File: src/rtl/trace_dump_controller.sv
// trace_dump_controller: records datapath vectors into an external dual-port
// trace buffer and reads them back oldest-first through a valid/ready stream.
//
// Ports
//   clk, rst                 clock, synchronous active-high reset
//   start_tracing            pulse: clear pointers and begin capturing
//   stop_tracing             pulse: end capturing
//   valid_in                 vector to record this cycle (while capturing)
//   dump_start               pulse: read back captured contents
//   tracing                  high while capturing
//   wr_en, wr_addr           memory port A (write)
//   rd_addr, mem_rd_data     memory port B (read, RAM_LATENCY cycles)
//   dump_data, dump_valid    readout stream payload / valid
//   dump_ready               readout stream ready
//   dump_last                remaining count is one (final entry)
//   dump_done                pulse after the dump completes
//   busy                     controller not idle
module trace_dump_controller #(
   parameter int unsigned N           = 8,
   parameter int unsigned DATA_WIDTH  = 32,
   parameter int unsigned TB_SIZE     = 64,
   parameter int unsigned RAM_LATENCY = 1
) (
   input  logic                          clk,
   input  logic                          rst,
   input  logic                          start_tracing,
   input  logic                          stop_tracing,
   input  logic                          valid_in,
   input  logic                          dump_start,
   output logic                          tracing,
   output logic                          wr_en,
   output logic [$clog2(TB_SIZE)-1:0]    wr_addr,
   output logic [$clog2(TB_SIZE)-1:0]    rd_addr,
   input  logic [N*DATA_WIDTH-1:0]       mem_rd_data,
   output logic [N*DATA_WIDTH-1:0]       dump_data,
   output logic                          dump_valid,
   input  logic                          dump_ready,
   output logic                          dump_last,
   output logic                          dump_done,
   output logic                          busy
);

   localparam int unsigned AW = $clog2(TB_SIZE);
   localparam int unsigned CW = AW + 1;
   localparam int unsigned LW = $clog2(RAM_LATENCY + 1);
   localparam int unsigned VW = N * DATA_WIDTH;

   typedef enum logic [2:0] {
      IDLE,
      TRACE,
      RD_ISSUE,
      RD_WAIT,
      OUT
   } state_t;

   state_t        state;
   logic [AW-1:0] wr_ptr;
   logic [AW-1:0] rd_ptr;
   logic          wrapped;
   logic [CW-1:0] remaining;
   logic [LW-1:0] wait_cnt;
   logic [CW-1:0] dump_cnt;
   logic [AW-1:0] dump_base;

   // Once wrapped, the oldest entry sits at wr_ptr and the buffer is full.
   assign dump_cnt  = wrapped ? CW'(TB_SIZE) : {1'b0, wr_ptr};
   assign dump_base = wrapped ? wr_ptr : '0;

   // Write port follows valid_in in the same cycle so no vector is delayed.
   assign wr_en     = (state == TRACE) && valid_in;
   assign wr_addr   = wr_ptr;
   assign rd_addr   = rd_ptr;
   assign tracing   = (state == TRACE);
   assign busy      = (state != IDLE);
   assign dump_last = (remaining == CW'(1));

   // Controller state, pointers and readout registers.
   always_ff @(posedge clk) begin
      if (rst) begin
         state      <= IDLE;
         wr_ptr     <= '0;
         rd_ptr     <= '0;
         wrapped    <= 1'b0;
         remaining  <= '0;
         wait_cnt   <= '0;
         dump_data  <= '0;
         dump_valid <= 1'b0;
         dump_done  <= 1'b0;
      end else begin
         dump_done <= 1'b0;
         case (state)
            IDLE: begin
               // dump_start wins over start_tracing
               if (dump_start) begin
                  if (dump_cnt == '0) begin
                     dump_done <= 1'b1;
                  end else begin
                     rd_ptr    <= dump_base;
                     remaining <= dump_cnt;
                     state     <= RD_ISSUE;
                  end
               end else if (start_tracing) begin
                  wr_ptr  <= '0;
                  wrapped <= 1'b0;
                  state   <= TRACE;
               end
            end
            TRACE: begin
               if (valid_in) begin
                  wr_ptr <= wr_ptr + AW'(1);
                  if (wr_ptr == AW'(TB_SIZE - 1)) wrapped <= 1'b1;
               end
               if (stop_tracing) state <= IDLE;
            end
            RD_ISSUE: begin
               wait_cnt <= LW'(RAM_LATENCY);
               state    <= RD_WAIT;
            end
            RD_WAIT: begin
               if (wait_cnt == LW'(1)) begin
                  dump_data  <= VW'(mem_rd_data);
                  dump_valid <= 1'b1;
                  state      <= OUT;
               end else begin
                  wait_cnt <= wait_cnt - LW'(1);
               end
            end
            OUT: begin
               if (dump_ready) begin
                  dump_valid <= 1'b0;
                  rd_ptr     <= rd_ptr + AW'(1);
                  remaining  <= remaining - CW'(1);
                  if (remaining == CW'(1)) begin
                     dump_done <= 1'b1;
                     state     <= IDLE;
                  end else begin
                     state <= RD_ISSUE;
                  end
               end
            end
            default: state <= IDLE;
         endcase
      end
   end

endmodule

File: config.mk
export PLATFORM = asap7
export DESIGN_NAME = trace_dump_controller
export DESIGN_NICKNAME = d
export VERILOG_FILES = /design/src/rtl/trace_dump_controller.sv
export SDC_FILE = /design/constraint.sdc
export NUM_CORES = 1
export LEC_CHECK = 0
export BUFFER_PORTS_ARGS = -buffer_cell BUFx2_ASAP7_75t_R
export CAP_MARGIN = 5
export CELL_PAD_IN_SITES_DETAIL_PLACEMENT = 1
export CELL_PAD_IN_SITES_GLOBAL_PLACEMENT = 2
export CORE_AREA = 1 1 24.2 24.4
export CORNER = TC
export CTS_CLUSTER_SIZE = 14
export DETAILED_ROUTE_END_ITERATION = 8
export DIE_AREA = 0 0 25.2 25.4
export PLACE_DENSITY_LB_ADDON = 0.1
export SETUP_SLACK_MARGIN = 15.0
export SLEW_MARGIN = 20
export SYNTH_ARGS = -nofsm -noshare
export SYNTH_HDL_FRONTEND = slang
export SYNTH_SLANG_ARGS = --single-unit
File: constraint.sdc
# times in ps, capacitances in fF
create_clock -name clk -period 850 [get_ports clk]
set_clock_uncertainty 15 [all_clocks]
set_input_delay 42.5 -clock clk [delete_from_list [all_inputs] [get_ports clk]]
set_output_delay 42.5 -clock clk [all_outputs]
set_load 5 [all_outputs]
# [After elaboration in Yosys (flattened, before gate mapping)]
# Cells that the tools add are included.
[totals] reg_bits=282 inputBits=263 output_inout_bits=274 wordCells=81
[classes] addsub=4 n_eq_ne=17 muxes=37 reduce_logical=14
[ops] op="$mux 6" count=7
[ops] op="$mux 7" count=4
[ops] op="$pmux 6 s2" count=2
[ops] op="$mux 3" count=6
[ops] op="$ne 2x2->1 const B" count=8
[ops] op="$pmux 3 s5" count=1
[ops] op="$pmux 7 s2" count=1
[ops] op="$add 6x1->6 const B" count=2
[ops] op="$mux 1" count=11
[ops] op="$reduce_and 5->1" count=2
[ops] op="$pmux 1 s2" count=4
[ops] op="$reduce_and 4->1" count=2
[ops] op="$reduce_bool 2->1" count=4
[ops] op="$eq 7x1->1 const B" count=1
[ops] op="$logic_not 7->1" count=1
[ops] op="$sub 7x1->7 const B" count=1
[ops] op="$eq 3x2->1 const B" count=2
[ops] op="$eq 6x6->1 const B" count=1
[ops] op="$ne 3x3->1 const B" count=2
[ops] op="$eq 3x1->1 const B" count=1
[ops] op="$eq 3x3->1 const B" count=1
[ops] op="$logic_not 3->1" count=1
[ops] op="$reduce_and 3->1" count=1
[ops] op="$reduce_bool 3->1" count=1
[ops] op="5 further kinds" count=5

# [Depth between registers and ports, before layout]
# Gate-level depths: netlist (run 1).
[depth] word_depth=5 ltp_mapped=7

# [Worst setup path after synthesis (run 1)]
# OpenSTA, ideal clock, no wires.
[synth_timing] path_kind="register -> register" from="reg wrapped" to="reg remaining[5]" setup_time_ps=21.4 arrival_ps=245.2 setup_slack_ps=568.4 stages_incl_launch_ff=7 path_buffers=1 synth_period_minus_slack_ps=281.6 cell_sequence="DFFHQNx1 > AND4x1 > AND3x4 > NOR3x2 > BUFx4f > OR3x1 > OAI21x1"
[synth_between] elab_chain_len=4 word_cells_on_any_way=7 classes_between="eq/ne: 1; mux: 4; reduce/logical: 2"
[synth_lines] item="from (decl)" line_no="59" rtl="logic wrapped;"
[synth_lines] item="from (signal assigned)" line_no="83" rtl="wrapped <= 1'b0;"
[synth_lines] item="from (signal assigned)" line_no="104" rtl="wrapped <= 1'b0;"
[synth_lines] item="from (signal assigned)" line_no="111" rtl="if (wr_ptr == AW'(TB_SIZE - 1)) wrapped <= 1'b1;"
[synth_lines] item="$mux 7 (*)" line_no="66" rtl="assign dump_cnt = wrapped ? CW'(TB_SIZE) : {1'b0, wr_ptr};"
[synth_lines] item="$logic_not 7->1 or $mux 7 (tied branches)" line_no="95" rtl="if (dump_cnt == '0) begin"
[synth_lines] item="$ne 2x2->1 (no line) or $mux 7 (tied branches)"
[synth_lines] item="$reduce_and 4->1 (no line) or $pmux 7 s2 (tied branches)"
[synth_lines] item="to (signal assigned)" line_no="99" rtl="remaining <= dump_cnt;"
[synth_lines] item="to (signal assigned)" line_no="132" rtl="remaining <= remaining - CW'(1);"
[synth_lines] item="to (decl)" line_no="60" rtl="logic [CW-1:0] remaining;"
# Every way passes the cells marked *; elsewhere a longest branch is shown, timed or not. The select of a mux whose other input is x is not followed.
# A chain may end at the register's enable or synchronous reset.

# [Worst setup path after layout (run 1)]
[layout_timing] from="reg state[2]" to="reg dump_data[251]"
[layout_between] elab_chain_len=2
[layout_lines] item="from (decl)" line_no="56" rtl="state_t state;"
[layout_lines] item="from (signal assigned)" line_no="80" rtl="state <= IDLE;"
[layout_lines] item="from (signal assigned)" line_no="100" rtl="state <= RD_ISSUE;"
[layout_lines] item="from (signal assigned)" line_no="105" rtl="state <= TRACE;"
[layout_lines] item="$eq 3x2->1" line_no="91" rtl="case (state)"
[layout_lines] item="$reduce_and 2->1 (no line)"
[layout_lines] item="to (signal assigned)" line_no="121" rtl="dump_data <= VW'(mem_rd_data);"
[layout_lines] item="to (decl)" line_no="35" rtl="output logic [N*DATA_WIDTH-1:0] dump_data,"
# No other way between the ends.

==> results_dict.tcl, run 1 <==
set metrics [dict create \
    ys_ff_latch 282 \
    dp.cells 1938 \
    drv_cap 0 \
    port_buffers 536 \
    syn_area_um2 169 \
    clockRootBuffer "BUFx8" \
    cts_sinks 282 \
    worstPathArrival_ps 586 \
    fp.dieArea_um2 640 \
    fin_cells 2729 \
    rsz0062_at_grt "false" \
    ys_warn_count 1 \
    yosysMostFrequentCell "DFFHQNx1" \
    die_w_um 25.2 \
    grt_pass1_wl_um 8250 \
    start_util 0.315 \
    hold_class "in -> reg" \
    grt_pass1_vias 14914 \
    route.detailed.drc 0 \
    synth_top_cell_area_share 0.485 \
    rows 86 \
    path_cells "INVx2, OR4x1, BUFx3, BUFx10, NAND2x1, OA211x2, BUFx2" \
    synth-seq-area-share 0.485 \
    vdd_drop_max_v 0.00132 \
    endpoint "dump_data[251]" \
    max_stage_delay_ps 88 \
    synthCells 1316 \
    setup-violations-final 0 \
    numCtsBuffers 24 \
    dr.first_iter.drc_count 291 \
    leakagePower_nw 295 \
    dr.pass1.iters 4 \
    ant_nets 0 \
    cts-htree-levels 1 \
    num_antenna_cells 0 \
    core_area_um2 538 \
    clkTransAtPathRegs_ps 13 \
    synth_common_cells "DFFHQNx1 (282), INVx1 (280), NAND2x1 (264)" \
    fill_cells 4013 \
    min_period_ps 525 \
    crit_type "reg -> reg" \
    dp_hpwl_um 3880 \
    gp_congestion 0.578 \
    required_ps 911 \
    ios 537 \
    crit_slowest_cell "DFFHQNx1" \
    pre_cts_ws_ps 397 \
    reg2reg_depth 7 \
    p_per_area_nw_per_um2 3480 \
    startpoint "state[2]" \
    fin_nets 2820 \
    grt_max_degree 143 \
    via_per_inst 6.14 \
    start_kind "register" \
    cp.depth 7 \
    synth_nets 1579 \
    slew_violations 0 \
    ys_async_sr_fraction 0 \
    final.setup.tns_ps 0 \
    synth-main-ff-cell "DFFHQNx1" \
    layout_setup_ws_ps 325 \
    tritoncts "done" \
    wl_per_cell_um 2.21 \
    cp-end-kind "register" \
    routed_wl_um 6040 \
    post-route-util 0.506 \
    globalRouteTotalUtil 0.102 \
    status "complete, no violations" \
    critPathTopFamily "buffers and inverters" \
    synth_cell_types 28 \
    synth_top_cells_by_area "DFFHQNx1 (49%), OA211x2 (18%), NAND2x1 (14%), INVx1 (7.2%), BUFx2 (2.7%)" \
    finalHoldViolations 0 \
    final.period_utilization 0.618 \
    area_growth_pct 60.5 \
    overflow 0 \
    num_vias 16757 \
    tightest_slew_ps 289 \
    clockBufferDepth 3 \
    yosysTopAreaCell "DFFHQNx1" \
    reg2reg_to "dump_data[251]" \
    synth.avg_cell_area_um2 0.129 \
    cp_max_fo 142 \
    fp.dieH_um 25.4 \
    r2r-start "state[2]" \
    fmax_mhz 1900 \
    r2r_slack_ps 325 \
    crit_buf_inv 4 \
    clock_latency_ps 93 \
    post-cts-setup-buffers 0 \
    maxSlewHeadroom 0.0973 \
    drive_above_1_share 0.640 \
]
## state kept, by name (all words and copies together) (netlist names)
| signal | cells |
|---|---|
| state | 3 |
| dump_valid | 1 |
| dump_done | 1 |
| remaining | 7 |
| wait_cnt | 1 |
| dump_data | 256 |
| wrapped | 1 |
| rd_addr | 6 |
| wr_addr | 6 |
## stage by stage
step,hold slack (ps),cell area [um^2],power [W]
floorplan,41.7,169,0.000529
global placement,51.2,207,0.000569
detailed placement,51.3,207,0.000569
CTS,-37.8,244,0.000927
global route,-0.0922,272,0.000971
finish,3.18,272,0.000946
## kinds of logic (layout without fill, tap and decap cells)
family | Yosys count | after routing | share of synthesized area
AOI/OAI and AO/OA | 319 | 319 | 0.218
xor gates and xnor gates | 2 | 2 | 0.00189
buffers and inverters | 375 | 1616 | 0.116
DFF | 282 | 282 | 0.485
and+or+nand+nor | 338 | 338 | 0.178
## worst register-to-register path, stage delays in order, from the launching register on
cell	delay, ps
DFFHQNx1	88
INVx2	36
OR4x1	75
BUFx3	56
BUFx10	56
NAND2x1	129
OA211x2	35
BUFx2	20
## cell usage in the layout (no fill, tap or decap), types with 4 or more instances in the layout
cell type | netlist | routed
AND2x2 | 11 | 11
AND3x1 | 18 | 18
AND4x1 | 7 | 7
AO21x1 | 12 | 12
AO32x1 | 7 | 7
AOI211x1 | 5 | 5
AOI21x1 | 9 | 9
BUFx16f | 0 | 22
BUFx2 | 63 | 1298
BUFx3 | 28 | 4
DFFHQNx1 | 282 | 282
INVx1 | 280 | 279
NAND2x1 | 264 | 264
NOR2x1 | 12 | 12
OA211x2 | 258 | 258
OA21x2 | 20 | 20
OAI21x1 | 6 | 6
OR2x2 | 5 | 5
OR3x1 | 13 | 13
## metal layers
layer	routed length, um	vias up	part of all wire	track usage
M1	-	6713	-	-
M2	2190	8678	0.36	0.206
M6	0	0	0	0
M5	402	2	0.067	0.0484
M3	2800	1021	0.46	0.190
M7	0	-	0	0
M4	647	343	0.11	0.0582
## power breakdown
part | internal (W) | switching (W)
combinational | 0.0000953 | 0.0000859
clock | 0.000190 | 0.000149
sequential | 0.000415 | 0.0000112
total | 0.000700 | 0.000246
## worst min-delay path by stage
stage	slack, ps	from	end	cells past startpoint
5_1_grt	-0.09	mem_rd_data[44]	dump_data[44]	4
6_report	3	mem_rd_data[60]	dump_data[60]	4
2_1_floorplan	42	dump_start	state[1]	2
4_1_cts	-38	mem_rd_data[107]	dump_data[107]	2
3_5_place_dp	51	rd_addr[5]	rd_addr[5]	2
3_3_place_gp	51	rd_addr[5]	rd_addr[5]	2
## layout make-up
cell class | count | area (um^2) | share of cell area
Multi-Input combinational cell | 659 | 67.5 | 0.248
Sequential cell | 282 | 82.2 | 0.302
Inverter | 281 | 12.3 | 0.0454
Clock inverter | 1 | 0.350 | 0.00129
Clock buffer | 25 | 7.58 | 0.0279
Tap cell | 172 | 5.02 | 0.0184
Timing Repair Buffer | 1309 | 96.9 | 0.356
## what timing repair did
item,CTS,global route
hold endpoints to repair,268,134
gates resized for setup,0,0
hold buffers,396,366
(Power assumes the default switching activity.)
==> run 2, diff against run 1 <==
- ABC_AREA: not set -> 1
- CORE_AREA: 1 1 24.2 24.4 -> 1 1 26.4 26.6
- DIE_AREA: 0 0 25.2 25.4 -> 0 0 27.4 27.6
- clock period: 850 -> 427 ps (I/O delays scaled with it)
==> run 2 against run 1 <==
The flow now finishes with violations (hold timing). Synthesized area grew 2.0%. Clock power grew 100%. Cell count grew 9.2%. Maximum frequency grew 34%. Critical endpoint is now dump_data[231]. Combinational power grew to 3.1 times the previous value. Hold slack lost 51 ps. Wire length grew 5.3%. Sequential cell count is the same. First-iteration DRC count shrank 40%. Sequential share of layout area shrank 1.7 points.
==> results_dict.tcl, run 2 <==
set metrics [dict create \
    grt_pass1_wl_um 8670 \
    die_w_um 27.4 \
    wl_per_cell_um 2.13 \
    final.period_utilization 0.920 \
    multi_input_area_um2 69.4 \
    p_per_area_nw_per_um2 7360 \
    fp.dieH_um 27.6 \
    path_cells "INVx1, NAND2x2, NOR2x1, NAND2x2, BUFx6f, OA21x2, BUFx2, OA21x2, BUFx2" \
    yosysTopAreaCell "DFFHQNx1" \
    crit_slowest_cell "DFFHQNx1" \
    m2_length_um 2340 \
    leakagePower_nw 308 \
    dr.first_iter.drc_count 174 \
    cts.repair.resized 0 \
    fmax_mhz 2540 \
    synth_cell_types 28 \
    vdd_drop_max_v 0.00264 \
    dr.pass1.iters 4 \
    p_sw_w 0.000611 \
    synth_top_cell_area_share 0.476 \
    required_ps 489 \
    synth-main-ff-cell "DFFHQNx1" \
    finalHoldViolations 51 \
    globalRouteTotalUtil 0.0909 \
    ys_ff_latch 282 \
    syn_area_um2 173 \
    sw_frac_of_total 0.288 \
    power_frac_seq 0.416 \
    hold_ws_ps -47.7 \
    tightest_slew_ps 150 \
    via_per_inst 5.83 \
    internal_power_w 0.00151 \
    dp_hpwl_um 4110 \
    grt_max_degree 91 \
    drv_cap 0 \
    area_growth_pct 66.9 \
    clockBufferDepth 3 \
    wl_m3_um 3060 \
    hold_class "in -> reg" \
    critPathTopFamily "buffers and inverters" \
    synth-seq-area-share 0.476 \
    max_stage_delay_ps 70 \
    cp-end-kind "register" \
    reg_top3 "dump_data: 256 flops, remaining: 7 flops" \
    largest_reg_flops 256 \
    route.detailed.drc 0 \
    route.m4.wl_um 522 \
    clockRootBuffer "BUFx8" \
    cp_max_fo 74 \
    ys_warn_count 1 \
    crit_buf_inv 4 \
    maxSlewHeadroom 0.531 \
    gp_congestion 0.558 \
    regMostFlops "dump_data" \
    crit_type "reg -> reg" \
    slew_violations 0 \
    synth.avg_cell_area_um2 0.130 \
    routed_wl_um 6360 \
    grt_pass1_vias 15199 \
    rsz0062_at_grt "false" \
    overflow 0 \
    drive_above_1_share 0.748 \
    clock_latency_ps 95 \
    port_buffers 536 \
    synthCells 1332 \
    cts-htree-levels 1 \
    pwr-share-clk 0.321 \
    start_util 0.269 \
    clkTransAtPathRegs_ps 14 \
    synth_nets 1595 \
    regArea_um2 82.2 \
    start_kind "register" \
    status "complete, but fails checks" \
    num_vias 17378 \
    synth_common_cells "OA21x2 (519), INVx1 (287), DFFHQNx1 (282)" \
    layout_common_cells "BUFx2 (1,452), OA21x2 (519), INVx1 (286)" \
    ys_async_sr_fraction 0 \
    setup-violations-final 0 \
    p_comb_frac 0.263 \
    fill_cells 4708 \
    final.setup.tns_ps 0 \
    yosysMostFrequentCell "OA21x2" \
    min_period_ps 393 \
    worstPathArrival_ps 455 \
    tritoncts "done" \
    total_power_w 0.00212 \
    core_area_um2 643 \
    rows 94 \
    ios 537 \
    fp.dieArea_um2 756 \
    layout_commonest_cell "BUFx2" \
    ant_nets 0 \
    numCtsBuffers 24 \
    fin_nets 3008 \
    violations "hold timing" \
    num_antenna_cells 0 \
    cts_sinks 282 \
    synth_top_cells_by_area "DFFHQNx1 (48%), OA21x2 (31%), INVx1 (7.3%), AOI21x1 (1.7%), BUFx2 (1.5%)" \
]
==> run 2: cell types whose count changed after synthesis, sizes merged, moves of 10 or more <==
cell / delta
NOR2: +10
OA21: +499
OA211: -255
NAND2: -226
AOI21: +16
AND3: -12
==> run 2: worst register-to-register path, stage delays in order (launching register included) <==
cell	delay (ps)
DFFHQNx1	70
INVx1	26
NAND2x2	20
NOR2x1	19
NAND2x2	40
BUFx6f	45
OA21x2	86
BUFx2	18
OA21x2	21
BUFx2	17
==> run 2: metal layers <==
metal,vias to the layer above,track usage,share of wire
M4,358,0.0414,0.082
M6,0,0,0
M5,0,0.0444,0.069
M1,7047,-,-
M3,823,0.178,0.48
M2,9150,0.183,0.37
M7,-,0,0
==> run 2: power groups by stage <==
stage / clock network [W] / logic, W / registers, W
after floorplan: 0 / 0.000340 / 0.000897
after global placement: 0 / 0.000431 / 0.000906
after detailed placement: 0 / 0.000431 / 0.000906
after CTS: 0.000697 / 0.000489 / 0.000883
after global routing: 0.000720 / 0.000584 / 0.000883
final: 0.000682 / 0.000559 / 0.000882
==> run 2: kinds of logic after synthesis <==
| group | after synthesis | synth area share |
|---|---|---|
| compound gates | 578 | 0.345 |
| xor+xnor | 6 | 0.00557 |
| buf+inv | 380 | 0.122 |
| flops | 282 | 0.476 |
| simple gates | 86 | 0.0517 |
==> run 2: path summary, 6_finish.rpt <==
check / slack (ps) / cells after the start / endpoint / startpoint
max: 34 / 9 / dump_data[231] / state[1]
min: -48 / 3 / dump_data[204] / mem_rd_data[204]
max reg2reg: 34 / 9 / dump_data[231] / state[1]
min reg2reg: 53 / 2 / dump_data[25] / dump_data[25]
==> run 2: layout make-up <==
| class | count | share of cell area |
|---|---|---|
| Clock inverter | 1 | 0.00121 |
| Sequential cell | 282 | 0.285 |
| Clock buffer | 25 | 0.0263 |
| Timing Repair Buffer | 1478 | 0.378 |
| Inverter | 289 | 0.0443 |
| Multi-Input combinational cell | 670 | 0.241 |
| Tap cell | 236 | 0.0239 |
==> run 2: through the flow <==
stage / instance area [um^2] / setup WS (ps) / utilization / instances
after floorplan: 173 / 148 / - / 1332
after global placement: 214 / 78.3 / 0.332 / 2039
after detailed placement: 214 / 79.6 / 0.332 / 2039
after CTS: 252 / 49.6 / 0.392 / 2481
after global routing: 288 / 18.8 / 0.449 / 2981
final: 288 / 34.0 / 0.449 / 2981
==> run 2: timing repair <==
item,CTS,global route
hold endpoints to repair,281,177
hold buffers,416,500
setup buffers,0,0
setup endpoints to repair,0,0
==> run 3, diff against run 2 <==
- CORE_AREA: 1 1 26.4 26.6 -> 1 1 26 26.2
- CTS_BUF_LIST: not set -> BUFx8_ASAP7_75t_R
- DIE_AREA: 0 0 27.4 27.6 -> 0 0 27 27.2
- SLEW_MARGIN: 20 -> 40
==> run 3 against run 2 <==
The run now ends clean. Global-route usage up 0.063 points. Power down 0.42%. Combinational power hardly changed. Core utilization down 0.45 points. Setup slack got worse by 1.2 ps. Largest cell class unchanged. Largest power group unchanged.
==> results_dict.tcl, run 3 (synthesis gave the netlist of run 2 again) <==
set metrics [dict create \
    status "complete, no violations" \
    largest_reg_flops 256 \
    regMostFlops "dump_data" \
    core_area_um2 626 \
    p_sw_w 0.000596 \
    fin_nets 2885 \
    clock_latency_ps 83 \
    overflow 0 \
    layout_commonest_cell "BUFx2" \
    die_w_um 27 \
    grt_pass1_wl_um 8450 \
    dr.pass1.iters 4 \
    post-cts-setup-buffers 0 \
    num_vias 16692 \
    hold_class "in -> reg" \
    via_per_inst 5.90 \
    total_power_w 0.00211 \
    rsz0062_at_grt "false" \
    leakagePower_nw 285 \
    cts_hold_repair.buffers 411 \
    fmax_mhz 2540 \
    route.detailed.drc 0 \
    start_kind "register" \
    p_per_area_nw_per_um2 7600 \
    reg_top3 "dump_data: 256 flops, remaining: 7 flops" \
    area_growth_pct 61.0 \
    sw_frac_of_total 0.282 \
    drv_cap 0 \
    rows 93 \
    cts_sinks 282 \
    p_comb_frac 0.266 \
    cp_max_fo 75 \
    slew_violations 0 \
    fp.dieArea_um2 734 \
    globalRouteTotalUtil 0.0915 \
    internal_power_w 0.00152 \
    cts.repair.resized 0 \
    fp.dieH_um 27.2 \
    power_frac_seq 0.414 \
    ant_nets 0 \
    vdd_drop_max_v 0.00183 \
    clkTransAtPathRegs_ps 15 \
    num_antenna_cells 0 \
    tritoncts "done" \
    crit_type "reg -> reg" \
    dr.first_iter.drc_count 190 \
    final.setup.tns_ps 0 \
    min_period_ps 394 \
    cts-htree-levels 2 \
    hold_ws_ps 7.34 \
    pwr-share-clk 0.320 \
    clockRootBuffer "BUFx8" \
    clockBufferDepth 3 \
    numCtsBuffers 39 \
    start_util 0.276 \
    worstPathArrival_ps 448 \
    routed_wl_um 5980 \
    port_buffers 536 \
    ios 537 \
    cp-end-kind "register" \
    wl_per_cell_um 2.11 \
    grt_max_degree 97 \
    grt_pass1_vias 15104 \
    setup-violations-final 0 \
    maxSlewHeadroom 0.492 \
    layout_common_cells "BUFx2 (1,319), OA21x2 (519), INVx1 (298)" \
    finalHoldViolations 0 \
    gp_congestion 0.563 \
    drive_above_1_share 0.734 \
    tightest_slew_ps 163 \
    required_ps 481 \
    dp_hpwl_um 4010 \
    final.period_utilization 0.923 \
]
run 3: cell types whose count changed in the layout (fill, tap and decap cells not counted):
cell and change:
BUFx10 +3, INVx1 +12, BUFx2 -133, BUFx3 -8, CKINVDCx10 -1, BUFx8 +45, INVx2 +2, BUFx16f -22
run 3: metrics by stage:
stage	worst slack (ps)	area (um^2)	utilization	std cells
after floorplan	148	173	-	1332
after global placement	93.4	212	0.338	1983
after detailed placement	89.5	212	0.338	1983
after CTS	72.8	251	0.400	2456
after global routing	22.5	278	0.444	2829
final	32.8	278	0.444	2829
run 3: cell type report:
| cell class | instances | area, um^2 |
|---|---|---|
| inverters | 289 | 12.8 |
| clock inverters | 14 | 0.642 |
| repair buffers | 1340 | 99.3 |
| fillers | 4501 | 348 |
| clock buffers | 48 | 8.40 |
| well taps | 186 | 5.42 |
| flip-flops and latches | 282 | 82.2 |
| multi-input cells | 670 | 69.4 |
run 3: power groups by stage:
stage	clock [W]	combinational, W	sequential [W]
floorplan	0	0.000340	0.000897
global placement	0	0.000436	0.000901
detailed placement	0	0.000437	0.000901
CTS	0.000692	0.000503	0.000877
global route	0.000721	0.000591	0.000877
finish	0.000676	0.000562	0.000876
run 3: path summary, 6_finish.rpt:
kind	to	from	slack, ps	depth (start not counted)
setup / recovery	dump_data[213]	state[1]	33	9
hold / removal	remaining[3]	dump_start	7	6
setup reg to reg	dump_data[213]	state[1]	33	9
hold reg to reg	dump_data[129]	dump_data[129]	53	2
run 3: per-layer routing:
metal	share of wire	vias to the layer above	global-route usage	wire length [um]
M7	0	-	0	0
M6	0	0	0	0
M5	0.070	0	0.0436	419
M4	0.088	380	0.0454	528
M3	0.46	806	0.176	2770
M2	0.38	8684	0.186	2260
M1	-	6822	-	-
run 3: worst max-delay path, cell delays in order (launching register included):
cell,delay [ps]
DFFHQNx1,71
INVx1,27
NAND2x2,21
NOR2x1,18
NAND2x2,29
BUFx10,36
BUFx24,32
OA21x2,44
BUFx2,18
OA21x2,20
